--- src/rtl/acia_pkg.sv ---
// ---------------------------------------------------------------------------
// acia_pkg: shared FSM state, ACIA status-bit and register-select constants.
// Rev 1.0
// ---------------------------------------------------------------------------
`default_nettype none

package acia_pkg;

   typedef enum logic [2:0] {
      ST_INIT_RST = 3'd0,
      ST_INIT_CFG = 3'd1,
      ST_GAP      = 3'd2,
      ST_POLL     = 3'd3,
      ST_DECIDE   = 3'd4,
      ST_RXRD     = 3'd5,
      ST_RXCAP    = 3'd6,
      ST_TXWR     = 3'd7
   } acia_state_e;

   localparam int unsigned RXF = 0;
   localparam int unsigned TXE = 1;
   localparam int unsigned FE  = 4;
   localparam int unsigned OVR = 5;

   localparam logic [7:0] ACIA_MASTER_RST = 8'h03;

   localparam logic RS_CTRL = 1'b0;
   localparam logic RS_DATA = 1'b1;

endpackage

`default_nettype wire

--- src/rtl/acia_rr2.sv ---
// ---------------------------------------------------------------------------
// acia_rr2: two-way round-robin arbiter; grant index plus the `last` pointer.
// Rev 1.0
// ---------------------------------------------------------------------------
`default_nettype none

module acia_rr2 (
   input  logic       clk_i,
   input  logic       rst_ni,
   input  logic [1:0] req_i,
   input  logic       advance_i,
   output logic       grant_o
);

   logic last_q, last_d;
   logic grant;

   always_comb begin
      grant = 1'b0;
      if (req_i == 2'b11) begin
         grant = ~last_q;
      end else if (req_i[1]) begin
         grant = 1'b1;
      end
      last_d = advance_i ? grant : last_q;
   end

   assign grant_o = grant;

   // Reset to 1 so requester 0 wins the first contested grant.
   always_ff @(posedge clk_i or negedge rst_ni) begin
      if (!rst_ni) begin
         last_q <= 1'b1;
      end else begin
         last_q <= last_d;
      end
   end

endmodule

`default_nettype wire

--- src/rtl/acia_host_ctrl.sv ---
// ---------------------------------------------------------------------------
// acia_host_ctrl: ACIA bus master - init, status polling, RX holding register,
// round-robin shared TX.  Rev 1.0
// ---------------------------------------------------------------------------
`default_nettype none

module acia_host_ctrl
   import acia_pkg::*;
#(
   parameter logic [7:0]  CTRL_INIT = 8'h00,
   parameter int unsigned POLL_GAP  = 4
) (
   input  logic       clk_i,
   input  logic       rst_ni,
   input  logic       tx0_valid_i,
   input  logic [7:0] tx0_data_i,
   output logic       tx0_ready_o,
   input  logic       tx1_valid_i,
   input  logic [7:0] tx1_data_i,
   output logic       tx1_ready_o,
   output logic       rx_valid_o,
   output logic [7:0] rx_data_o,
   input  logic       rx_ready_i,
   output logic       err_o,
   input  logic       err_clr_i,
   output logic       acia_cs_o,
   output logic       acia_we_o,
   output logic       acia_rs_o,
   output logic [7:0] acia_din_o,
   input  logic [7:0] acia_dout_i
);

   localparam int unsigned GW = (POLL_GAP > 1) ? $clog2(POLL_GAP) : 1;
   localparam logic [GW-1:0] GAP_LAST = GW'(POLL_GAP - 1);

   acia_state_e   state_q, state_d;
   logic          run_q;
   logic [GW-1:0] gap_q, gap_d;
   logic          gnt_q, gnt_d;
   logic          rx_valid_q, rx_valid_d;
   logic [7:0]    rx_data_q, rx_data_d;
   logic          err_q, err_d;
   logic [1:0]    arb_req;
   logic          arb_adv;
   logic          arb_grant;

   acia_rr2 u_rr2 (
      .clk_i     (clk_i),
      .rst_ni    (rst_ni),
      .req_i     (arb_req),
      .advance_i (arb_adv),
      .grant_o   (arb_grant)
   );

   // run_q holds the bus quiet until the first edge after reset release.
   always_ff @(posedge clk_i or negedge rst_ni) begin
      if (!rst_ni) begin
         run_q      <= 1'b0;
         state_q    <= ST_INIT_RST;
         gap_q      <= '0;
         gnt_q      <= 1'b0;
         rx_valid_q <= 1'b0;
         rx_data_q  <= 8'h00;
         err_q      <= 1'b0;
      end else begin
         run_q      <= 1'b1;
         state_q    <= state_d;
         gap_q      <= gap_d;
         gnt_q      <= gnt_d;
         rx_valid_q <= rx_valid_d;
         rx_data_q  <= rx_data_d;
         err_q      <= err_d;
      end
   end

   always_comb begin
      state_d     = state_q;
      gap_d       = gap_q;
      gnt_d       = gnt_q;
      rx_valid_d  = rx_valid_q;
      rx_data_d   = rx_data_q;
      err_d       = err_q & ~err_clr_i;
      acia_cs_o   = 1'b0;
      acia_we_o   = 1'b0;
      acia_rs_o   = RS_CTRL;
      acia_din_o  = 8'h00;
      tx0_ready_o = 1'b0;
      tx1_ready_o = 1'b0;
      arb_adv     = 1'b0;
      arb_req     = {tx1_valid_i, tx0_valid_i};

      if (rx_valid_q && rx_ready_i) begin
         rx_valid_d = 1'b0;
      end

      if (run_q) begin
         case (state_q)
            ST_INIT_RST: begin
               acia_cs_o  = 1'b1;
               acia_we_o  = 1'b1;
               acia_din_o = ACIA_MASTER_RST;
               state_d    = ST_INIT_CFG;
            end
            ST_INIT_CFG: begin
               acia_cs_o  = 1'b1;
               acia_we_o  = 1'b1;
               acia_din_o = CTRL_INIT;
               gap_d      = '0;
               state_d    = ST_GAP;
            end
            ST_GAP: begin
               if (gap_q == GAP_LAST) begin
                  gap_d   = '0;
                  state_d = ST_POLL;
               end else begin
                  gap_d = gap_q + 1'b1;
               end
            end
            ST_POLL: begin
               acia_cs_o = 1'b1;
               state_d   = ST_DECIDE;
            end
            ST_DECIDE: begin
               if (acia_dout_i[FE] || acia_dout_i[OVR]) begin
                  err_d = 1'b1;
               end
               // A full holding register leaves the byte in the ACIA.
               if (acia_dout_i[RXF] && !rx_valid_q) begin
                  state_d = ST_RXRD;
               end else if (acia_dout_i[TXE] && (tx0_valid_i || tx1_valid_i)) begin
                  gnt_d   = arb_grant;
                  state_d = ST_TXWR;
               end else begin
                  state_d = ST_GAP;
               end
            end
            ST_RXRD: begin
               acia_cs_o = 1'b1;
               acia_rs_o = RS_DATA;
               state_d   = ST_RXCAP;
            end
            ST_RXCAP: begin
               rx_data_d  = acia_dout_i;
               rx_valid_d = 1'b1;
               state_d    = ST_GAP;
            end
            ST_TXWR: begin
               acia_cs_o   = 1'b1;
               acia_we_o   = 1'b1;
               acia_rs_o   = RS_DATA;
               acia_din_o  = gnt_q ? tx1_data_i : tx0_data_i;
               tx0_ready_o = ~gnt_q;
               tx1_ready_o = gnt_q;
               // Present only the latched winner so `last` records it exactly.
               arb_req     = gnt_q ? 2'b10 : 2'b01;
               arb_adv     = 1'b1;
               state_d     = ST_GAP;
            end
            default: begin
               state_d = ST_INIT_RST;
            end
         endcase
      end
   end

   assign rx_valid_o = rx_valid_q;
   assign rx_data_o  = rx_data_q;
   assign err_o      = err_q;

endmodule

`default_nettype wire

--- config.mk ---
export PLATFORM = ihp-sg13g2
export DESIGN_NAME = acia_host_ctrl
export DESIGN_NICKNAME = d
export VERILOG_FILES = /design/src/rtl/acia_pkg.sv /design/src/rtl/acia_rr2.sv /design/src/rtl/acia_host_ctrl.sv
export SDC_FILE = /design/constraint.sdc
export NUM_CORES = 1
export LEC_CHECK = 0
export ABC_AREA = 1
export BUFFER_PORTS_ARGS = -buffer_cell sg13g2_buf_2
export CORE_MARGIN = 20
export CORE_UTILIZATION = 46
export DETAILED_ROUTE_END_ITERATION = 7
export PLACE_DENSITY = 0.79
export SYNTH_ARGS = -nofsm -noshare
export SYNTH_HDL_FRONTEND = slang
export SYNTH_SLANG_ARGS = --single-unit
--- constraint.sdc ---
create_clock -name clk_i -period 1.34 [get_ports clk_i]
set_clock_uncertainty 0.15 [all_clocks]
set_input_delay 0.335 -clock clk_i [delete_from_list [all_inputs] [get_ports clk_i]]
set_output_delay 0.335 -clock clk_i [all_outputs]
set_load 0.05 [all_outputs]
--- ihp-sg13g2_excerpts/config.mk ---
# Some lines of ihp-sg13g2/config.mk
# The design's config.mk overrides what is set with ?=.
export DONT_USE_CELLS += \
sg13g2_lgcp_1 \
sg13g2_sighold \
sg13g2_slgcp_1 \
sg13g2_dfrbp_2
export MIN_ROUTING_LAYER    ?= Metal2
export MAX_ROUTING_LAYER    ?= Metal5
--- ihp-sg13g2_excerpts/tech.lef ---
# Some lines of ihp-sg13g2/lef/sg13g2_tech.lef
LAYER Metal1
  TYPE ROUTING ;
  DIRECTION HORIZONTAL ;
  PITCH 0.42 ;
  WIDTH 0.16 ;
END Metal1
LAYER Metal2
  TYPE ROUTING ;
  DIRECTION VERTICAL ;
  PITCH 0.48 ;
  WIDTH 0.20 ;
END Metal2
LAYER Metal3
  TYPE ROUTING ;
  DIRECTION HORIZONTAL ;
  PITCH 0.42 ;
  WIDTH 0.20 ;
END Metal3
LAYER Metal4
  TYPE ROUTING ;
  DIRECTION VERTICAL ;
  PITCH 0.48 ;
  WIDTH 0.20 ;
END Metal4
LAYER Metal5
  TYPE ROUTING ;
  DIRECTION HORIZONTAL ;
  PITCH 0.42 ;
  WIDTH 0.20 ;
END Metal5
# Some lines of ihp-sg13g2/lef/sg13g2_stdcell.lef
SITE CoreSite
  CLASS CORE ;
  SIZE 0.48 BY 3.78 ;
END CoreSite
--- ihp-sg13g2_excerpts/setRC.tcl ---
# Some lines of ihp-sg13g2/setRC.tcl
# Resistance in kohm and capacitance in pF, per um of wire. Final timing uses extracted values instead.
set_layer_rc -layer Metal2 -resistance 2.53519E-03 -capacitance 1.69121E-04
set_layer_rc -layer Metal3 -resistance 1.54329E-03 -capacitance 1.82832E-04
set_layer_rc -layer Metal4 -resistance 6.31424E-04 -capacitance 1.66454E-04
set_layer_rc -layer Metal5 -resistance 6.84051E-04 -capacitance 8.57431E-05
set_wire_rc -signal -resistance 2.07259E-03 -capacitance 1.73072E-04
set_wire_rc -clock -resistance 2.48603E-03 -capacitance 1.44812E-04
--- ihp-sg13g2_excerpts/cells.lib ---
/* Parts of the Liberty data used for synthesis and timing (excerpt, values as in the source). It
   holds, for a selection of cell families, the type with the most instances after synthesis of the
   first run. It also covers part of the worst setup path after synthesis of the first run. Some of
   that path's arcs have their delay table, with only the index points near the path's slews and
   loads. Where several tables fit an arc's edges, the slowest sets its delay; tables that set no
   delay on this path are left out. Everything else is left out. */
/* ihp-sg13g2/lib/sg13g2_stdcell_typ_1p20V_25C.lib */
library (sg13g2_stdcell_typ_1p20V_25C) {
  delay_model : table_lookup;
  capacitive_load_unit (1,pf);
  leakage_power_unit : "1pW";
  time_unit : "1ns";
  voltage_unit : "1V";
  nom_temperature : 25;
  nom_voltage : 1.2;
  operating_conditions (sg13g2_stdcell_typ_1p20V_25C) {
    process : 1;
    temperature : 25;
    voltage : 1.2;
  }
  lu_table_template (TIMING_DELAY_7x7ds1) {
    variable_1 : input_net_transition;
    variable_2 : total_output_net_capacitance;
  }
  cell (sg13g2_dfrbpq_1) {
    area : 48.9888;
    cell_leakage_power : 510.516;
    pin (Q) {
      direction : "output";
      function : "IQ";
      timing () {
        related_pin : "CLK";
        timing_sense : non_unate;
        timing_type : rising_edge;
        cell_rise (TIMING_DELAY_7x7ds1) {
          index_1 ("0.0186, 0.0966, 0.174");
          index_2 ("0.0234, 0.039, 0.0648");
          values ( \
            "0.221556, 0.264872, 0.336742", \
            "0.259702, 0.303134, 0.374646", \
            "0.28525, 0.328671, 0.400172" \
          );
        }
      }
    }
    pin (CLK) {
      direction : "input";
      capacitance : 0.00276968;
    }
    pin (D) {
      direction : "input";
      capacitance : 0.00141962;
    }
    pin (RESET_B) {
      direction : "input";
      capacitance : 0.00508666;
    }
    ff (IQ,IQN) {
      clear : "RESET_B'";
      clocked_on : "CLK";
      next_state : "D";
    }
  }
  cell (sg13g2_inv_1) {
    area : 5.4432;
    cell_leakage_power : 63.0032;
    pin (Y) {
      direction : "output";
      function : "!(A)";
    }
    pin (A) {
      direction : "input";
      capacitance : 0.00286745;
    }
  }
  cell (sg13g2_inv_2) {
    area : 7.2576;
    pin (Y) {
      direction : "output";
      function : "!(A)";
      timing () {
        related_pin : "A";
        timing_sense : negative_unate;
        timing_type : combinational;
        cell_fall (TIMING_DELAY_7x7ds1) {
          index_1 ("0.0186, 0.0966, 0.174");
          index_2 ("0.001, 0.0468, 0.078");
          values ( \
            "0.0173028, 0.0716669, 0.106156", \
            "0.0342181, 0.117249, 0.15504", \
            "0.0429622, 0.15119, 0.195612" \
          );
        }
      }
    }
    pin (A) {
      direction : "input";
      capacitance : 0.00567488;
    }
  }
  cell (sg13g2_nand2_1) {
    area : 7.2576;
    cell_leakage_power : 81.2456;
    pin (Y) {
      direction : "output";
      function : "!(A*B)";
      timing () {
        related_pin : "A";
        timing_sense : negative_unate;
        timing_type : combinational;
        cell_fall (TIMING_DELAY_7x7ds1) {
          index_1 ("0.174, 0.3294, 0.6408");
          index_2 ("0.001, 0.0234, 0.039");
          values ( \
            "0.0657727, 0.201198, 0.27019", \
            "0.083334, 0.257155, 0.338092", \
            "0.108238, 0.339725, 0.442995" \
          );
        }
      }
    }
    pin (A) {
      direction : "input";
      capacitance : 0.00288593;
    }
    pin (B) {
      direction : "input";
      capacitance : 0.00297812;
    }
  }
  cell (sg13g2_nand2_2) {
    area : 10.8864;
    pin (Y) {
      direction : "output";
      function : "!(A*B)";
      timing () {
        related_pin : "A";
        timing_sense : negative_unate;
        timing_type : combinational;
        cell_fall (TIMING_DELAY_7x7ds1) {
          index_1 ("0.0186, 0.0966, 0.174, 0.3294");
          index_2 ("0.001, 0.0468");
          values ( \
            "0.027759, 0.128487", \
            "0.0486642, 0.169885", \
            "0.0604594, 0.205843", \
            "0.0763355, 0.262417" \
          );
        }
      }
    }
    pin (A) {
      direction : "input";
      capacitance : 0.00559162;
    }
    pin (B) {
      direction : "input";
      capacitance : 0.00571313;
    }
  }
  cell (sg13g2_nor2_2) {
    area : 10.8864;
    pin (Y) {
      direction : "output";
      function : "!(A+B)";
      timing () {
        related_pin : "A";
        timing_sense : negative_unate;
        timing_type : combinational;
        cell_rise (TIMING_DELAY_7x7ds1) {
          index_1 ("0.0186, 0.0966");
          index_2 ("0.001, 0.0234, 0.039");
          values ( \
            "0.0393946, 0.106203, 0.15156", \
            "0.0627281, 0.136898, 0.183051" \
          );
        }
      }
    }
    pin (A) {
      direction : "input";
      capacitance : 0.00580332;
    }
    pin (B) {
      direction : "input";
      capacitance : 0.00560432;
    }
  }
  cell (sg13g2_o21ai_1) {
    area : 9.072;
    pin (Y) {
      direction : "output";
      function : "!((A1+A2)*B1)";
      timing () {
        related_pin : "B1";
        timing_sense : negative_unate;
        timing_type : combinational;
        when : "(!A1 * A2)";
        cell_rise (TIMING_DELAY_7x7ds1) {
          index_1 ("0.0186, 0.0966");
          index_2 ("0.039, 0.0648");
          values ( \
            "0.156151, 0.242507", \
            "0.200681, 0.287231" \
          );
        }
      }
    }
    pin (A1) {
      direction : "input";
      capacitance : 0.00337155;
    }
    pin (A2) {
      direction : "input";
      capacitance : 0.0033406;
    }
    pin (B1) {
      direction : "input";
      capacitance : 0.00320963;
    }
  }
}
Word level (Yosys, flattened, before mapping) --
Cells that the tools add are included.
Operators by class: add/subtract/negate cells 1, multiply operators 0, divide/modulo/power cells 0, magnitude comparators 0, eq/ne operators 10, shift operators 0, multiplexer cells 32, bitwise operators 5, reductions and logical operators 16
Operator list (count):
- $mux W1 | 20
- $pmux W3 S6 | 1
- $mux W8 | 2
- $pmux W8 S2 | 1
- $eq A3 B3 Y1 const B | 4
- $mux W3 | 3
- $mux W2 | 4
- $eq A3 B2 Y1 const B | 2
- $reduce_and A2 Y1 | 3
- $reduce_or A3 Y1 | 2
- $reduce_or A5 Y1 | 1
- $eq A2 B2 Y1 const B | 2
- $not A1 Y1 | 4
- $pmux W2 S2 | 1
- $reduce_and A4 Y1 | 1
- $eq A3 B1 Y1 const B | 1
- $logic_and A1 B1 Y1 | 3
- $logic_not A3 Y1 | 1
- $add A2 B1 Y2 const B | 1
- $logic_or A1 B1 Y1 | 2
- $ne A2 B2 Y1 const B | 1
- $reduce_bool A2 Y1 | 1
- $reduce_or A2 Y1 | 1
- $and A1 B1 Y1 | 1
- $logic_not A1 Y1 | 1
Word-level totals: register bits after elaboration 18, latch bits 0, memory bits (writable) 0, bits in read-only memories 0, output and inout bits 23, logic and storage cells 72, memories kept 0

Logic depth before layout (Yosys ltp) --
Gate-level depths: netlist of the first run.
depth after elaboration 5, gate-level depth with buffers 8, gate-level depth less buffers 8

By module --
Synthesis of the first run repeated with hierarchy kept, for this count alone.
Unflattened totals: cells, all modules 133, area total of the unflattened synthesis 1868.8 sq um
Modules (own cells, without submodules):
- acia_host_ctrl | times used 1, cells an instance 125, area an instance 1754.5 sq um, sequential area each 832.8 sq um
- acia_rr2 | times used 1, cells an instance 8, area an instance 114.3 sq um, sequential area each 49.0 sq um

Worst setup path before layout of the first run --
Ideal clock, no wire load.
path kind register to output, start point register state_q[0], end point output port acia_din_o[2], arrival 1.029 ns, path slack -0.174 ns, stages on the path, launching flop included 7, buffers on the path 0, cells stage by stage dfrbpq_1 > nand2_2 > nor2_2 > inv_2 > nor2_2 > nand2_1 > o21ai_1
Between the ends: cells in the longest elaborated chain, start to end 3, elaborated cells on any way between the ends 4
RTL lines:
- from (decl) | RTL line acia_host_ctrl.sv:36 | acia_state_e state_q, state_d;
- from (signal assigned) | RTL line acia_host_ctrl.sv:67 | state_q <= state_d;
- $eq A3 B3 Y1 / $logic_not A3 Y1 (equally long branches) | RTL line acia_host_ctrl.sv:97 | case (state_q)
- $pmux W8 S2 * | RTL line acia_host_ctrl.sv:97
- $mux W8 * | RTL line acia_host_ctrl.sv:96 | if (run_q) begin
- to (decl) | RTL line acia_host_ctrl.sv:29 | output logic [7:0] acia_din_o,
Mark *: on every way between the ends. The rest lies on a longest branch, timed or not.

Final worst setup path of the first run --
start point register state_q[2], end point output port acia_din_o[7]
The elaborated chain is that of the path after synthesis.

Cells and area after synthesis of the first run, for the excerpt's cell types --
Cells by type:
- nand2_1 | count 35, area of all instances 254.0 sq um
- inv_1 | count 19, area of all instances 103.4 sq um
- dfrbpq_1 | count 18, area of all instances 881.8 sq um
- o21ai_1 | count 13, area of all instances 117.9 sq um
- inv_2 | count 4, area of all instances 29.0 sq um
- nand2_2 | count 3, area of all instances 32.7 sq um
- nor2_2 | count 2, area of all instances 21.8 sq um
- types not in the excerpt (11) | count 37, area of all instances 404.6 sq um
- total | count 131, area of all instances 1845.2 sq um

Worst setup path after synthesis of the first run, arc by arc --
Ideal clock, no wire load.
Start of the path: path kind register to output, clock arrival at the launching flip-flop 0.0000 ns
Arcs:
- dfrbpq_1 | pins CLK->Q, edges rise->rise, input transition 0.0000 ns, load 0.0262 pF, cell delay 0.2201 ns
- nand2_2 | pins A->Y, edges rise->fall, input transition 0.1142 ns, load 0.0172 pF, cell delay 0.0960 ns
- nor2_2 | pins A->Y, edges fall->rise, input transition 0.0767 ns, load 0.0145 pF, cell delay 0.1003 ns
- inv_2 | pins A->Y, edges rise->fall, input transition 0.0834 ns, load 0.0111 pF, cell delay 0.0485 ns
- nor2_2 | pins B->Y, edges fall->rise, input transition 0.0340 ns, load 0.0703 pF, cell delay 0.2426 ns
- nand2_1 | pins A->Y, edges rise->fall, input transition 0.3024 ns, load 0.0031 pF, cell delay 0.0961 ns
- o21ai_1 | pins B1->Y, edges fall->rise, input transition 0.0750 ns, load 0.0500 pF, cell delay 0.2252 ns
End of the path: arrival 1.0288 ns, required time 0.8550 ns, path slack -0.1738 ns

==> tab_implementation.tex, run 1 <==
\begin{tabular}{lr}
\hline
Metric & Value \\
\hline
\multicolumn{2}{l}{\textbf{Clock network}} \\
\quad CTS H-Tree Depth & 2 \\
\quad Buffer type at the clock tree root & sg13g2\_buf\_2 \\
\quad TritonCTS clock tree & built \\
\quad CTS buffer count & 5 \\
\quad CTS sink cnt & 18 \\
\quad Quantity of hold-fixing buffers added after cts & 0 \\
\quad Clock slew seen by the registers of the worst setup and hold paths & 70 ps \\
\quad Buffer levels on the longest clock path & 2 \\
\quad Worst-skew pair later-pin latency & $\sim$200 ps \\
\multicolumn{2}{l}{\textbf{Placement}} \\
\quad Buffers added on ports & 52 \\
\quad Placement Setup Slack & -29.8 ps \\
\quad Routability congestion estimate & 0.522 \\
\quad Placed wire-length estimate after detailed placement & about 3900 um \\
\multicolumn{2}{l}{\textbf{Min path}} \\
\quad Hold WC Path Type & input pin to flop \\
\multicolumn{2}{l}{\textbf{Yosys}} \\
\quad Warnings, synthesis & 1 \\
\quad XOR/XNOR share of the synthesized area & 0\% \\
\quad Nets in the synthesized netlist & 161 \\
\quad Dominant combinational cell family by area after synthesis & simple AND/OR/NAND/NOR gates \\
\quad Library cell with the largest summed area after synthesis & sg13g2\_dfrbpq\_1 \\
\quad Ranking of synthesized cells by area & sg13g2\_dfrbpq\_1 48\%, sg13g2\_nand2\_1 14\%, sg13g2\_o21ai\_1 6.4\% \\
\quad Top-area cell type share of the netlist area & approximately 48\% \\
\quad Post-synthesis cell area & about 1800 um2 \\
\quad Average size of a mapped cell & $\sim$14 um2 \\
\quad Compound-gate portion of the synthesized area & between 10\% and 20\% \\
\quad Number of library cell types mapped by synthesis & 18 \\
\quad Post-synthesis simple-gate area fraction & between 20\% and 30\% \\
\quad Total of flip-flops plus latches after synthesis & 18 \\
\quad Mapped Cells & between 100 and 150 \\
\quad Share of synthesized area occupied by flip-flops and latches & 47.8\% \\
\quad Multiplexer area fraction after synthesis & about 6\% \\
\multicolumn{2}{l}{\textbf{Final layout}} \\
\quad Layout overhead on the synthesized area & 52.2\% \\
\quad Most frequent cells in the layout & 48 x sg13g2\_buf\_2, 31 x sg13g2\_nand2\_1, 18 x sg13g2\_inv\_1, 18 x sg13g2\_buf\_1, 14 x sg13g2\_dfrbpq\_1 \\
\quad Count of inserted antenna diode cells & 0 \\
\quad Most common cell after layout, fill and taps aside & sg13g2\_buf\_2 \\
\quad Share of cells above drive strength 1 & a little over two fifths \\
\quad NumNets Final & 244 \\
\quad Final core utilization & between 70\% and 80\% \\
\multicolumn{2}{l}{\textbf{Timing}} \\
\quad Number of hold violations in the final report & 0 \\
\quad Unrepaired setup endpoints after global routing & true \\
\quad Max frequency & between 0.6 and 0.7 GHz \\
\quad Worst-margin pin slew & around 240 ps \\
\quad Ratio of final minimum period to clock period & 118\% \\
\quad Worst rel slew slack & approximately 91\% \\
\quad Final WS setup & -245 ps \\
\quad Tightest hold margin & approximately 120 ps \\
\quad Final Max Tran Viols & 0 \\
\quad Number of setup violations in the final report & 13 \\
\quad Number of max-fanout violations in the final report & 0 \\
\quad Time the final worst path needs with I/O delays and setup & approximately 1600 ps \\
\multicolumn{2}{l}{\textbf{Power}} \\
\quad Switching power share of the total & 38.1\% \\
\quad Total power per unit cell area & 912 nW/um2 \\
\quad Worst IR drop on VDD & 9.48 mV \\
\quad Clock group share of total power & 8.6\% \\
\quad Power Internal & roughly 0.0016 W \\
\quad Share of total power in sequential cells & about 44\% \\
\quad Net switching power & 0.000977 W \\
\quad Leakage & around 88 nW \\
\quad Combinational group share of total power & $\sim$47\% \\
\multicolumn{2}{l}{\textbf{Drt}} \\
\quad Final routed wirelength across all metal layers & 5680 um \\
\quad Total vias in the final route & 1,255 \\
\quad Metal4 layer wire length in the routed design & approximately 640 um \\
\quad Remaining number of nets flagged by the antenna check after routing & 0 \\
\quad Routed length on Metal3 & approximately 1800 um \\
\quad Drt pass-1 iters & 4 \\
\quad Initial DRC count & 130 \\
\quad Via density & a little under 6 \\
\quad DRC viols & 0 \\
\quad Routed Metal2 length & around 3300 um \\
\quad Average detailed-routed wire length per instance & 26.4 um \\
\multicolumn{2}{l}{\textbf{Worst setup path}} \\
\quad Critical path peak fanout & 7 \\
\quad Worst Path Required & around 850 ps \\
\quad Cell class contributing the biggest share of worst-path delay & simple AND/OR/NAND/NOR gates \\
\quad Cell repeated most along the worst path & sg13g2\_nand2\_2 \\
\quad Type of the setup path with the least slack & flop to primary output \\
\quad Worst stage delay on the critical path & approximately 220 ps \\
\quad Data arrival time of the critical path & about 1100 ps \\
\quad Critical Path End Type & primary output \\
\quad Chain of cells forming the critical path & nand2\_2 > nor2\_2 > buf\_2 > nand2\_2 > o21ai\_1 > buf\_4 \\
\quad WP buf/inv & 2 \\
\quad Worst Setup Start Kind & flop \\
\quad CP max-delay cell & sg13g2\_dfrbpq\_2 \\
\multicolumn{2}{l}{\textbf{Global route}} \\
\quad Antenna violations before repair & 0 \\
\quad Pin count of the biggest net entering global routing & 9 \\
\quad Total Routing Usage GR & 6.56\% \\
\quad Total grt overflow & 0 \\
\quad Vias in the first global route & around 1,100 \\
\quad Wire length of the first global-routing pass & around 7500 um \\
\multicolumn{2}{l}{\textbf{Floorplan}} \\
\quad Die span in x & just over 100 um \\
\quad Well Taps & 0 \\
\quad Height of the die & slightly above 100 um \\
\quad Die Area & between 10,000 and 15,000 um2 \\
\quad Starting density of the core & 48.5\% \\
\quad Core box area & 3800 um2 \\
\quad Row Count & 16 \\
\quad I/O pins & 53 \\
\multicolumn{2}{l}{\textbf{Run}} \\
\quad Max-cap viol count & 0 \\
\multicolumn{2}{l}{\textbf{Run status}} \\
\quad Outcome & finished with violations \\
\quad Failing checks & negative setup slack \\
\hline
\end{tabular}
## worst reg2reg max path, stage delays in order, from the launching register on
cell and delay (ps):
sg13g2_dfrbpq_2 210, sg13g2_buf_1 140, sg13g2_inv_2 90, sg13g2_nand3_1 220, sg13g2_buf_8 160, sg13g2_mux2_1 130
## synth_stat cells
master / number
sg13g2_a21o_1: 1
sg13g2_a21oi_1: 6
sg13g2_a22oi_1: 1
sg13g2_buf_4: 1
sg13g2_dfrbpq_1: 18
sg13g2_inv_1: 19
sg13g2_inv_2: 4
sg13g2_mux2_1: 6
sg13g2_nand2_1: 35
sg13g2_nand2_2: 3
sg13g2_nand3_1: 5
sg13g2_nor2_1: 9
sg13g2_nor2_2: 2
sg13g2_nor2b_1: 2
sg13g2_nor3_1: 2
sg13g2_nor3_2: 3
sg13g2_o21ai_1: 13
sg13g2_tiehi: 1
## worst paths after layout
path / endpoint / cells past startpoint / slack (ps) / startpoint
worst max-delay path: acia_din_o[7] / 6 / -240 / state_q[2]$_DFFE_PN0P_
worst min-delay path: err_o$_DFF_PN0_ / 2 / 120 / err_clr_i
worst max register to register: rx_data_o[3]$_DFFE_PN0P_ / 5 / 110 / state_q[0]$_DFFE_PN0P_
worst min register to register: err_o$_DFF_PN0_ / 2 / 150 / err_o$_DFF_PN0_
max in group asynchronous: rx_data_o[3]$_DFFE_PN0P_ / 2 / 560 / rst_ni
min in group asynchronous: err_o$_DFF_PN0_ / 1 / 170 / rst_ni
## registers in the layout, summed over array words and instances (netlist names)
name          count
err_o             1
rx_data_o         8
rx_valid_o        1
run_q             1
state_q           3
u_rr2.last_q      1
gnt_q             1
gap_q             2
## metal layers
metal,part of all wire (%),vias up,track usage [%]
Metal5,0,-,0
Metal4,11,0,0
Metal1,-,590,-
Metal3,31,96,7.91
Metal2,57,569,20.0
## final cells by class
type / instances / area (um2)
clock buffers: 6 / 52.6
clock inverters: 2 / 10.9
fillers: 162 / 994
inverters: 23 / 142
multi-input cells: 88 / 853
flip-flops and latches: 18 / 889
tie cells: 1 / 7.26
repair buffers: 77 / 855
## kinds of logic after synthesis
kind of cell,Yosys count
compound gates,21
buf+inv,24
flops,18
mux,6
other cells,1
simple gates,61
## power by group through the flow
stage               Clock [W]  Sequential [W]  Combinational, W
detailed placement          0         0.00115          0.000991
global route         0.000246         0.00114           0.00128
floorplan                   0         0.00137          0.000439
finish               0.000221         0.00113           0.00121
global placement            0         0.00114          0.000962
CTS                  0.000216         0.00113           0.00112
## through the flow
| step | setup TNS, ps | power (W) | cell area (um2) | std cells |
|---|---|---|---|---|
| after detailed placement | -118 | 0.00214 | 2410 | 193 |
| final | -2210 | 0.00256 | 2810 | 215 |
| after global placement | 0 | 0.00210 | 2410 | 193 |
| after global routing | -2940 | 0.00267 | 2810 | 215 |
| after floorplan | -832 | 0.00181 | 1860 | 131 |
| after CTS | -1540 | 0.00246 | 2680 | 211 |
## timing repair
item,in CTS,in global routing
pin swaps,4,7
gates cloned,0,0
resized for setup,23,12
endpoints found under the setup margin,13,13
setup buffers,10,4
(Power assumes the default switching activity.)
==> run 2: changes to the inputs <==
==> constraint.sdc (replaced) <==
create_clock -name clk_i -period 1.6 [get_ports clk_i]
set_clock_uncertainty 0.15 [all_clocks]
set_input_delay 0.4 -clock clk_i [delete_from_list [all_inputs] [get_ports clk_i]]
set_output_delay 0.4 -clock clk_i [all_outputs]
set_load 0.01 [all_outputs]
==> tab_implementation.tex, run 2 (synthesis gave the netlist of run 1 again) <==
\begin{tabular}{lr}
\hline
Metric & Value \\
\hline
\multicolumn{2}{l}{\textbf{Timing}} \\
\quad Ratio of final minimum period to clock period & 100\% \\
\quad Max frequency & 0.623 GHz \\
\quad Worst-margin pin slew & 226 ps (-10.1 ps) \\
\quad Number of hold violations in the final report & 0 (unchanged) \\
\quad Time the final worst path needs with I/O delays and setup & about 1600 ps \\
\quad Final WS setup & -5.35 ps (+239 ps) \\
\quad Post-route setup TNS & -7.92 ps (+2200 ps) \\
\quad Number of max-fanout violations in the final report & 0 (unchanged) \\
\quad Number of setup violations in the final report & 2 (-11) \\
\quad Final Max Tran Viols & 0 (unchanged) \\
\quad Worst rel slew slack & 91.0\% (+0.40 points) \\
\quad Unrepaired setup endpoints after global routing & true \\
\multicolumn{2}{l}{\textbf{Drt}} \\
\quad Highest routed metal layer & Metal4 \\
\quad Metal4 layer wire length in the routed design & 217 um (-66\%) \\
\quad Initial DRC count & 102 (-22\%) \\
\quad Routed Metal2 length & 2430 um (-25\%) \\
\quad Final routed wirelength across all metal layers & 4850 um (-15\%) \\
\quad Drt pass-1 iters & 4 (unchanged) \\
\quad Remaining number of nets flagged by the antenna check after routing & 0 (unchanged) \\
\quad Routed length on Metal3 & 2200 um (+23\%) \\
\quad Via density & 5.34 (-8.6\%) \\
\quad Average detailed-routed wire length per instance & 23.3 um (-12\%) \\
\quad DRC viols & 0 (unchanged) \\
\quad Total vias in the final route & 1,110 (-12\%) \\
\multicolumn{2}{l}{\textbf{Final layout}} \\
\quad Layout filler cell count & 195 (+20\%) \\
\quad Most common cell after layout, fill and taps aside & sg13g2\_buf\_2 \\
\quad Number of flip-flops under the largest register name & 8 (unchanged) \\
\quad Layout overhead on the synthesized area & 38.4\% \\
\quad NumNets Final & 238 (-2.5\%) \\
\quad Most frequent cells in the layout & 57 x sg13g2\_buf\_2, 31 x sg13g2\_nand2\_1, 19 x sg13g2\_inv\_1, 18 x sg13g2\_buf\_1, 15 x sg13g2\_dfrbpq\_1 \\
\quad Share of cells above drive strength 1 & 39.4\% (-4.3 points) \\
\quad Count of inserted antenna diode cells & 0 (unchanged) \\
\multicolumn{2}{l}{\textbf{Global route}} \\
\quad Pin count of the biggest net entering global routing & 9 (unchanged) \\
\quad Antenna violations before repair & 0 (unchanged) \\
\quad Vias in the first global route & 1,133 (-0.96\%) \\
\quad Total grt overflow & 0 (unchanged) \\
\quad Wire length of the first global-routing pass & 7520 um (+0.20\%) \\
\quad Total Routing Usage GR & 6.59\% (+0.029 points) \\
\multicolumn{2}{l}{\textbf{Min path}} \\
\quad Hold WC Path Type & flop to flop \\
\quad Worst hold path stage count & 2 (unchanged) \\
\multicolumn{2}{l}{\textbf{Run}} \\
\quad Max-cap viol count & 0 (unchanged) \\
\multicolumn{2}{l}{\textbf{Power}} \\
\quad Power Internal & 0.00122 W (-23\%) \\
\quad Total power per unit cell area & 685 nW/um2 (-25\%) \\
\quad Share of total power in sequential cells & 54.6\% (+10 points) \\
\quad Combinational group share of total power & 35.9\% (-11 points) \\
\quad Worst IR drop on VDD & 5.59 mV (-41\%) \\
\quad Clock group share of total power & 9.6\% (+1.0 points) \\
\quad Leakage & 93.3 nW (+6.5\%) \\
\quad Net switching power & 0.000528 W (-46\%) \\
\quad Switching power share of the total & 30.2\% (-8.0 points) \\
\multicolumn{2}{l}{\textbf{Placement}} \\
\quad Placed wire-length estimate after detailed placement & 3720 um (-4.8\%) \\
\quad Buffers added on ports & 52 (unchanged) \\
\quad Routability congestion estimate & 0.640 (+23\%) \\
\quad Placement Setup Slack & 129 ps (+159 ps) \\
\multicolumn{2}{l}{\textbf{Worst setup path}} \\
\quad Critical Path End Type & primary output \\
\quad Data arrival time of the critical path & 1060 ps (-40 ps) \\
\quad Worst Setup Start Kind & flop \\
\quad Worst Path Required & 1050 ps (+200 ps) \\
\quad Register-to-Register Path Depth & 8 (+3) \\
\quad Critical path peak fanout & 7 (unchanged) \\
\quad Type of the setup path with the least slack & flop to primary output \\
\multicolumn{2}{l}{\textbf{Floorplan}} \\
\quad Core box area & 3800 um2 (unchanged) \\
\quad I/O pins & 53 (unchanged) \\
\quad Height of the die & 103 um (unchanged) \\
\quad Die Area & 10,700 um2 (unchanged) \\
\quad Row Count & 16 (unchanged) \\
\quad Well Taps & 0 (unchanged) \\
\quad Die span in x & 103 um (unchanged) \\
\quad Starting density of the core & 48.5\% (unchanged) \\
\multicolumn{2}{l}{\textbf{Clock network}} \\
\quad Buffer levels on the longest clock path & 2 (unchanged) \\
\quad Clock slew seen by the registers of the worst setup and hold paths & 50 ps (-20 ps) \\
\quad Worst-skew pair later-pin latency & 200 ps (about the same) \\
\quad Quantity of hold-fixing buffers added after cts & 0 (unchanged) \\
\quad CTS buffer count & 5 (unchanged) \\
\quad TritonCTS clock tree & built \\
\quad CTS sink cnt & 18 (unchanged) \\
\quad Buffer type at the clock tree root & sg13g2\_buf\_2 \\
\quad CTS H-Tree Depth & 2 (unchanged) \\
\multicolumn{2}{l}{\textbf{Run status}} \\
\quad Failing checks & negative setup slack \\
\quad Outcome & finished with violations \\
\hline
\end{tabular}
## run 2: cell types whose count changed in the layout (fill, tap and decap cells not counted)
cell,change
sg13g2_inv_1,+1
sg13g2_buf_4,-9
sg13g2_buf_2,+9
sg13g2_buf_16,-1
sg13g2_dfrbpq_1,+1
sg13g2_buf_8,-6
sg13g2_inv_4,-1
sg13g2_nor2_1,+2
sg13g2_dfrbpq_2,-1
sg13g2_nor2_2,-2
sg13g2_nor2b_2,-1
sg13g2_nor2b_1,+1
## run 2: critical path, stage by stage, from the launching register on
cell             delay, ps
sg13g2_dfrbpq_2        210
sg13g2_nand2_2         100
sg13g2_nor2_2          110
sg13g2_inv_2            60
sg13g2_nor2_2           80
sg13g2_buf_8           100
sg13g2_nand2_1          50
sg13g2_o21ai_1          50
sg13g2_buf_2           120
## run 2: through the flow
step                      utilization, %  hold WS, ps  total power, W  instance area, um2  instances
after floorplan                        -          111         0.00127                1850        131
after global placement              61.5          122         0.00147                2340        187
after detailed placement            61.5          131         0.00150                2340        187
after CTS                           64.8          148         0.00170                2470        202
after global routing                67.2          157         0.00186                2550        208
final                               67.2          145         0.00175                2550        208
## run 2: final cells by class
cell class | count | area [um2] | share of cell area (%)
timing repair buffer | 71 | 626 | 24.5
multi-input combinational | 88 | 842 | 33.0
clock inverter | 2 | 10.9 | 0.426
sequential | 18 | 887 | 34.7
clock buffer | 5 | 45.4 | 1.78
tie | 1 | 7.26 | 0.284
inverter | 23 | 136 | 5.33
## run 2: worst paths after layout
check                                       start                  endpoint  slack [ps]
min in group asynchronous                  rst_ni  rx_data_o[7]$_DFFE_PN0P_         240
max in group asynchronous                  rst_ni           run_q$_DFF_PN0_         770
max reg2reg                state_q[0]$_DFFE_PN0P_  rx_data_o[4]$_DFFE_PN0P_         280
max                        state_q[0]$_DFFE_PN0P_             acia_din_o[3]          -5
min reg2reg                  gap_q[1]$_DFFE_PN0P_      gap_q[1]$_DFFE_PN0P_         140
min                          gap_q[1]$_DFFE_PN0P_      gap_q[1]$_DFFE_PN0P_         140
## run 2: power by group through the flow
stage          clock [W]  combinational, W  sequential, W
5_1_grt         0.000195          0.000697       0.000967
3_3_place_gp           0          0.000509       0.000966
2_1_floorplan          0          0.000286       0.000981
3_5_place_dp           0          0.000527       0.000973
4_1_cts         0.000173          0.000580       0.000949
6_report        0.000167          0.000627       0.000955
## run 2: per-layer routing
layer | vias to the layer above | global-route usage [%]
Metal2 | 495 | 16.7
Metal5 | - | 0
Metal1 | 577 | -
Metal3 | 38 | 10.1
Metal4 | 0 | 0.458
## run 2: what timing repair did
item,4_1_cts,5_1_grt
gates cloned,0,0
resized for setup,5,7
setup endpoints to repair,8,10
pin swaps,2,4
setup buffers,8,6
endpoints found under the hold margin,0,0
==> run 3: changes to the inputs <==
==> constraint.sdc (replaced) <==
create_clock -name clk_i -period 1.6 [get_ports clk_i]
set_clock_uncertainty 0.15 [all_clocks]
set_input_delay 0.08 -clock clk_i [delete_from_list [all_inputs] [get_ports clk_i]]
set_output_delay 0.08 -clock clk_i [all_outputs]
set_load 0.01 [all_outputs]
==> tab_implementation.tex, run 3 (synthesis gave the netlist of run 1 again) <==
\begin{tabular}{lr}
\hline
Metric & Value \\
\hline
\multicolumn{2}{l}{\textbf{Placement}} \\
\quad Placed wire-length estimate after detailed placement & 3710 um (-0.13\%) \\
\quad Instance area after placement & 2330 um2 (-0.54\%) \\
\quad Buffers added on ports & 52 (unchanged) \\
\quad Routability congestion estimate & 0.615 (-4.0\%) \\
\multicolumn{2}{l}{\textbf{Floorplan}} \\
\quad I/O pins & 53 (unchanged) \\
\quad Die Area & 10,700 um2 (unchanged) \\
\quad Starting density of the core & 48.5\% (unchanged) \\
\quad Height of the die & 103 um (unchanged) \\
\quad Row Count & 16 (unchanged) \\
\quad Die span in x & 103 um (unchanged) \\
\quad Core box area & 3800 um2 (unchanged) \\
\quad Well Taps & 0 (unchanged) \\
\multicolumn{2}{l}{\textbf{Clock network}} \\
\quad Buffer levels on the longest clock path & 2 (unchanged) \\
\quad TritonCTS clock tree & built \\
\quad CTS buffer count & 5 (unchanged) \\
\quad Worst-skew pair later-pin latency & 190 ps (about the same) \\
\quad Number of setup buffers added after CTS & 0 (-8) \\
\quad CTS sink cnt & 18 (unchanged) \\
\quad Quantity of hold-fixing buffers added after cts & 11 (+11) \\
\quad Clock slew seen by the registers of the worst setup and hold paths & 60 ps (about the same) \\
\quad CTS H-Tree Depth & 2 (unchanged) \\
\quad Buffer type at the clock tree root & sg13g2\_buf\_2 \\
\quad Number of gates resized after CTS & 0 (-5) \\
\multicolumn{2}{l}{\textbf{Timing}} \\
\quad Worst rel slew slack & 90.6\% (-0.34 points) \\
\quad Final Max Tran Viols & 0 (unchanged) \\
\quad Post-route setup TNS & 0 ps (+7.92 ps) \\
\quad Ratio of final minimum period to clock period & 86.3\% (-14 points) \\
\quad Number of hold violations in the final report & 0 (unchanged) \\
\quad Number of setup violations in the final report & 0 (-2) \\
\quad Unrepaired setup endpoints after global routing & false \\
\quad Worst-margin pin slew & 235 ps (+8.44 ps) \\
\quad Max frequency & 0.724 GHz (+16\%) \\
\quad Number of max-fanout violations in the final report & 0 (unchanged) \\
\quad Time the final worst path needs with I/O delays and setup & 1380 ps (-225 ps) \\
\multicolumn{2}{l}{\textbf{Drt}} \\
\quad Initial DRC count & 80 (-22\%) \\
\quad Total vias in the final route & 1,083 (-2.4\%) \\
\quad Via density & 5.33 (about the same) \\
\quad Final routed wirelength across all metal layers & 4640 um (-4.1\%) \\
\quad Drt pass-1 iters & 4 (unchanged) \\
\quad DRC viols & 0 (unchanged) \\
\quad Average detailed-routed wire length per instance & 22.9 um (-1.8\%) \\
\quad Remaining number of nets flagged by the antenna check after routing & 0 (unchanged) \\
\multicolumn{2}{l}{\textbf{Final layout}} \\
\quad Count of inserted antenna diode cells & 0 (unchanged) \\
\quad Share of cells above drive strength 1 & 34.5\% (-4.9 points) \\
\quad Number of flip-flops under the largest register name & 8 (unchanged) \\
\quad Most common cell after layout, fill and taps aside & sg13g2\_buf\_2 \\
\quad Most frequent cells in the layout & 58 x sg13g2\_buf\_2, 35 x sg13g2\_nand2\_1, 21 x sg13g2\_inv\_1, 18 x sg13g2\_dfrbpq\_1, 13 x sg13g2\_o21ai\_1 \\
\quad Layout overhead on the synthesized area & 38.8\% \\
\quad Design area & 2560 um2 (+0.28\%) \\
\quad NumNets Final & 233 (-2.1\%) \\
\multicolumn{2}{l}{\textbf{Worst setup path}} \\
\quad Cell class contributing the biggest share of worst-path delay & simple AND/OR/NAND/NOR gates \\
\quad Worst Setup Start Kind & flop \\
\quad Data arrival time of the critical path & 1150 ps (+90 ps) \\
\quad Critical Path End Type & primary output \\
\quad WP buf/inv & 2 (-1) \\
\quad CP max-delay cell & sg13g2\_dfrbpq\_1 \\
\quad Chain of cells forming the critical path & nand2\_2 > nor2\_2 > inv\_2 > nor2\_2 > nand2\_1 > o21ai\_1 > buf\_2 \\
\quad Cell repeated most along the worst path & sg13g2\_nor2\_2 \\
\quad Worst Path Required & 1370 ps (+320 ps) \\
\quad Type of the setup path with the least slack & flop to primary output \\
\quad Worst stage delay on the critical path & 260 ps (+50 ps) \\
\quad Critical path peak fanout & 8 (+1) \\
\multicolumn{2}{l}{\textbf{Global route}} \\
\quad Pin count of the biggest net entering global routing & 9 (unchanged) \\
\quad Total grt overflow & 0 (unchanged) \\
\quad Total Routing Usage GR & 6.25\% (-0.34 points) \\
\quad Vias in the first global route & 1,086 (-4.1\%) \\
\quad Wire length of the first global-routing pass & 7270 um (-3.3\%) \\
\quad Antenna violations before repair & 0 (unchanged) \\
\multicolumn{2}{l}{\textbf{Run status}} \\
\quad Outcome & completed \\
\multicolumn{2}{l}{\textbf{Run}} \\
\quad Max-cap viol count & 0 (unchanged) \\
\multicolumn{2}{l}{\textbf{Min path}} \\
\quad Hold WC Path Type & input pin to flop \\
\multicolumn{2}{l}{\textbf{Power}} \\
\quad Worst IR drop on VDD & 12.1 mV (+120\%) \\
\quad Total power per unit cell area & 657 nW/um2 (-4.0\%) \\
\quad Leakage & 98.1 nW (+5.1\%) \\
\hline
\end{tabular}
run 3: changes by cell type in the layout (fill, tap and decap cells not counted), sizes merged:
cell	previous run	this run
buf	76	60
dlygate4sd3	0	11
run 3: metrics by stage:
stage | power (W) | hold slack [ps] | worst slack, ps | util, % | cells
after floorplan | 0.00127 | 3.82 | 627 | - | 131
after global placement | 0.00148 | 69.8 | 453 | 61.2 | 185
after detailed placement | 0.00150 | 71.5 | 382 | 61.2 | 185
after CTS | 0.00168 | 19.7 | 211 | 67.4 | 203
after global routing | 0.00178 | 46.4 | 84.0 | 67.4 | 203
final | 0.00168 | 16.9 | 219 | 67.4 | 203
run 3: worst register-to-register path, stage by stage, from the launching register on:
cell and delay (ps):
sg13g2_dfrbpq_1 280, sg13g2_nand2_2 120, sg13g2_inv_2 40, sg13g2_nand3_1 200, sg13g2_buf_2 190, sg13g2_mux2_1 160
run 3: routing by layer:
metal,wire length (um),GRT usage [%],up-vias
Metal1,-,-,568
Metal4,91,0,0
Metal2,2320,15.8,495
Metal3,2240,9.94,20
Metal5,0,0,-
run 3: power by group:
| group | switching (W) | internal (W) | total [W] |
|---|---|---|---|
| clock | 0.000102 | 0.0000659 | 0.000168 |
| sequential | 0.000103 | 0.000869 | 0.000971 |
| combinational | 0.000292 | 0.000253 | 0.000545 |
run 3: final timing paths:
check	to	cells past startpoint	start	slack [ps]
hold reg to reg	gap_q[1]$_DFFE_PN0P_	2	gap_q[1]$_DFFE_PN0P_	150
setup reg to reg	rx_data_o[6]$_DFFE_PN0P_	5	run_q$_DFF_PN0_	330
hold / removal	gnt_q$_DFFE_PN0P_	5	tx1_valid_i	20
min in group asynchronous	rx_data_o[5]$_DFFE_PN0P_	2	rst_ni	330
max in group asynchronous	rx_data_o[6]$_DFFE_PN0P_	3	rst_ni	670
setup / recovery	acia_din_o[4]	7	state_q[1]$_DFFE_PN0P_	220
run 3: final cells by class:
type                       instances  area (um2)
fill                             185        1240
sequential                        18         882
multi-input combinational         88         809
timing repair buffer              66         675
inverter                          23         132
clock buffer                       5        45.4
clock inverter                     2        10.9
tie                                1        7.26
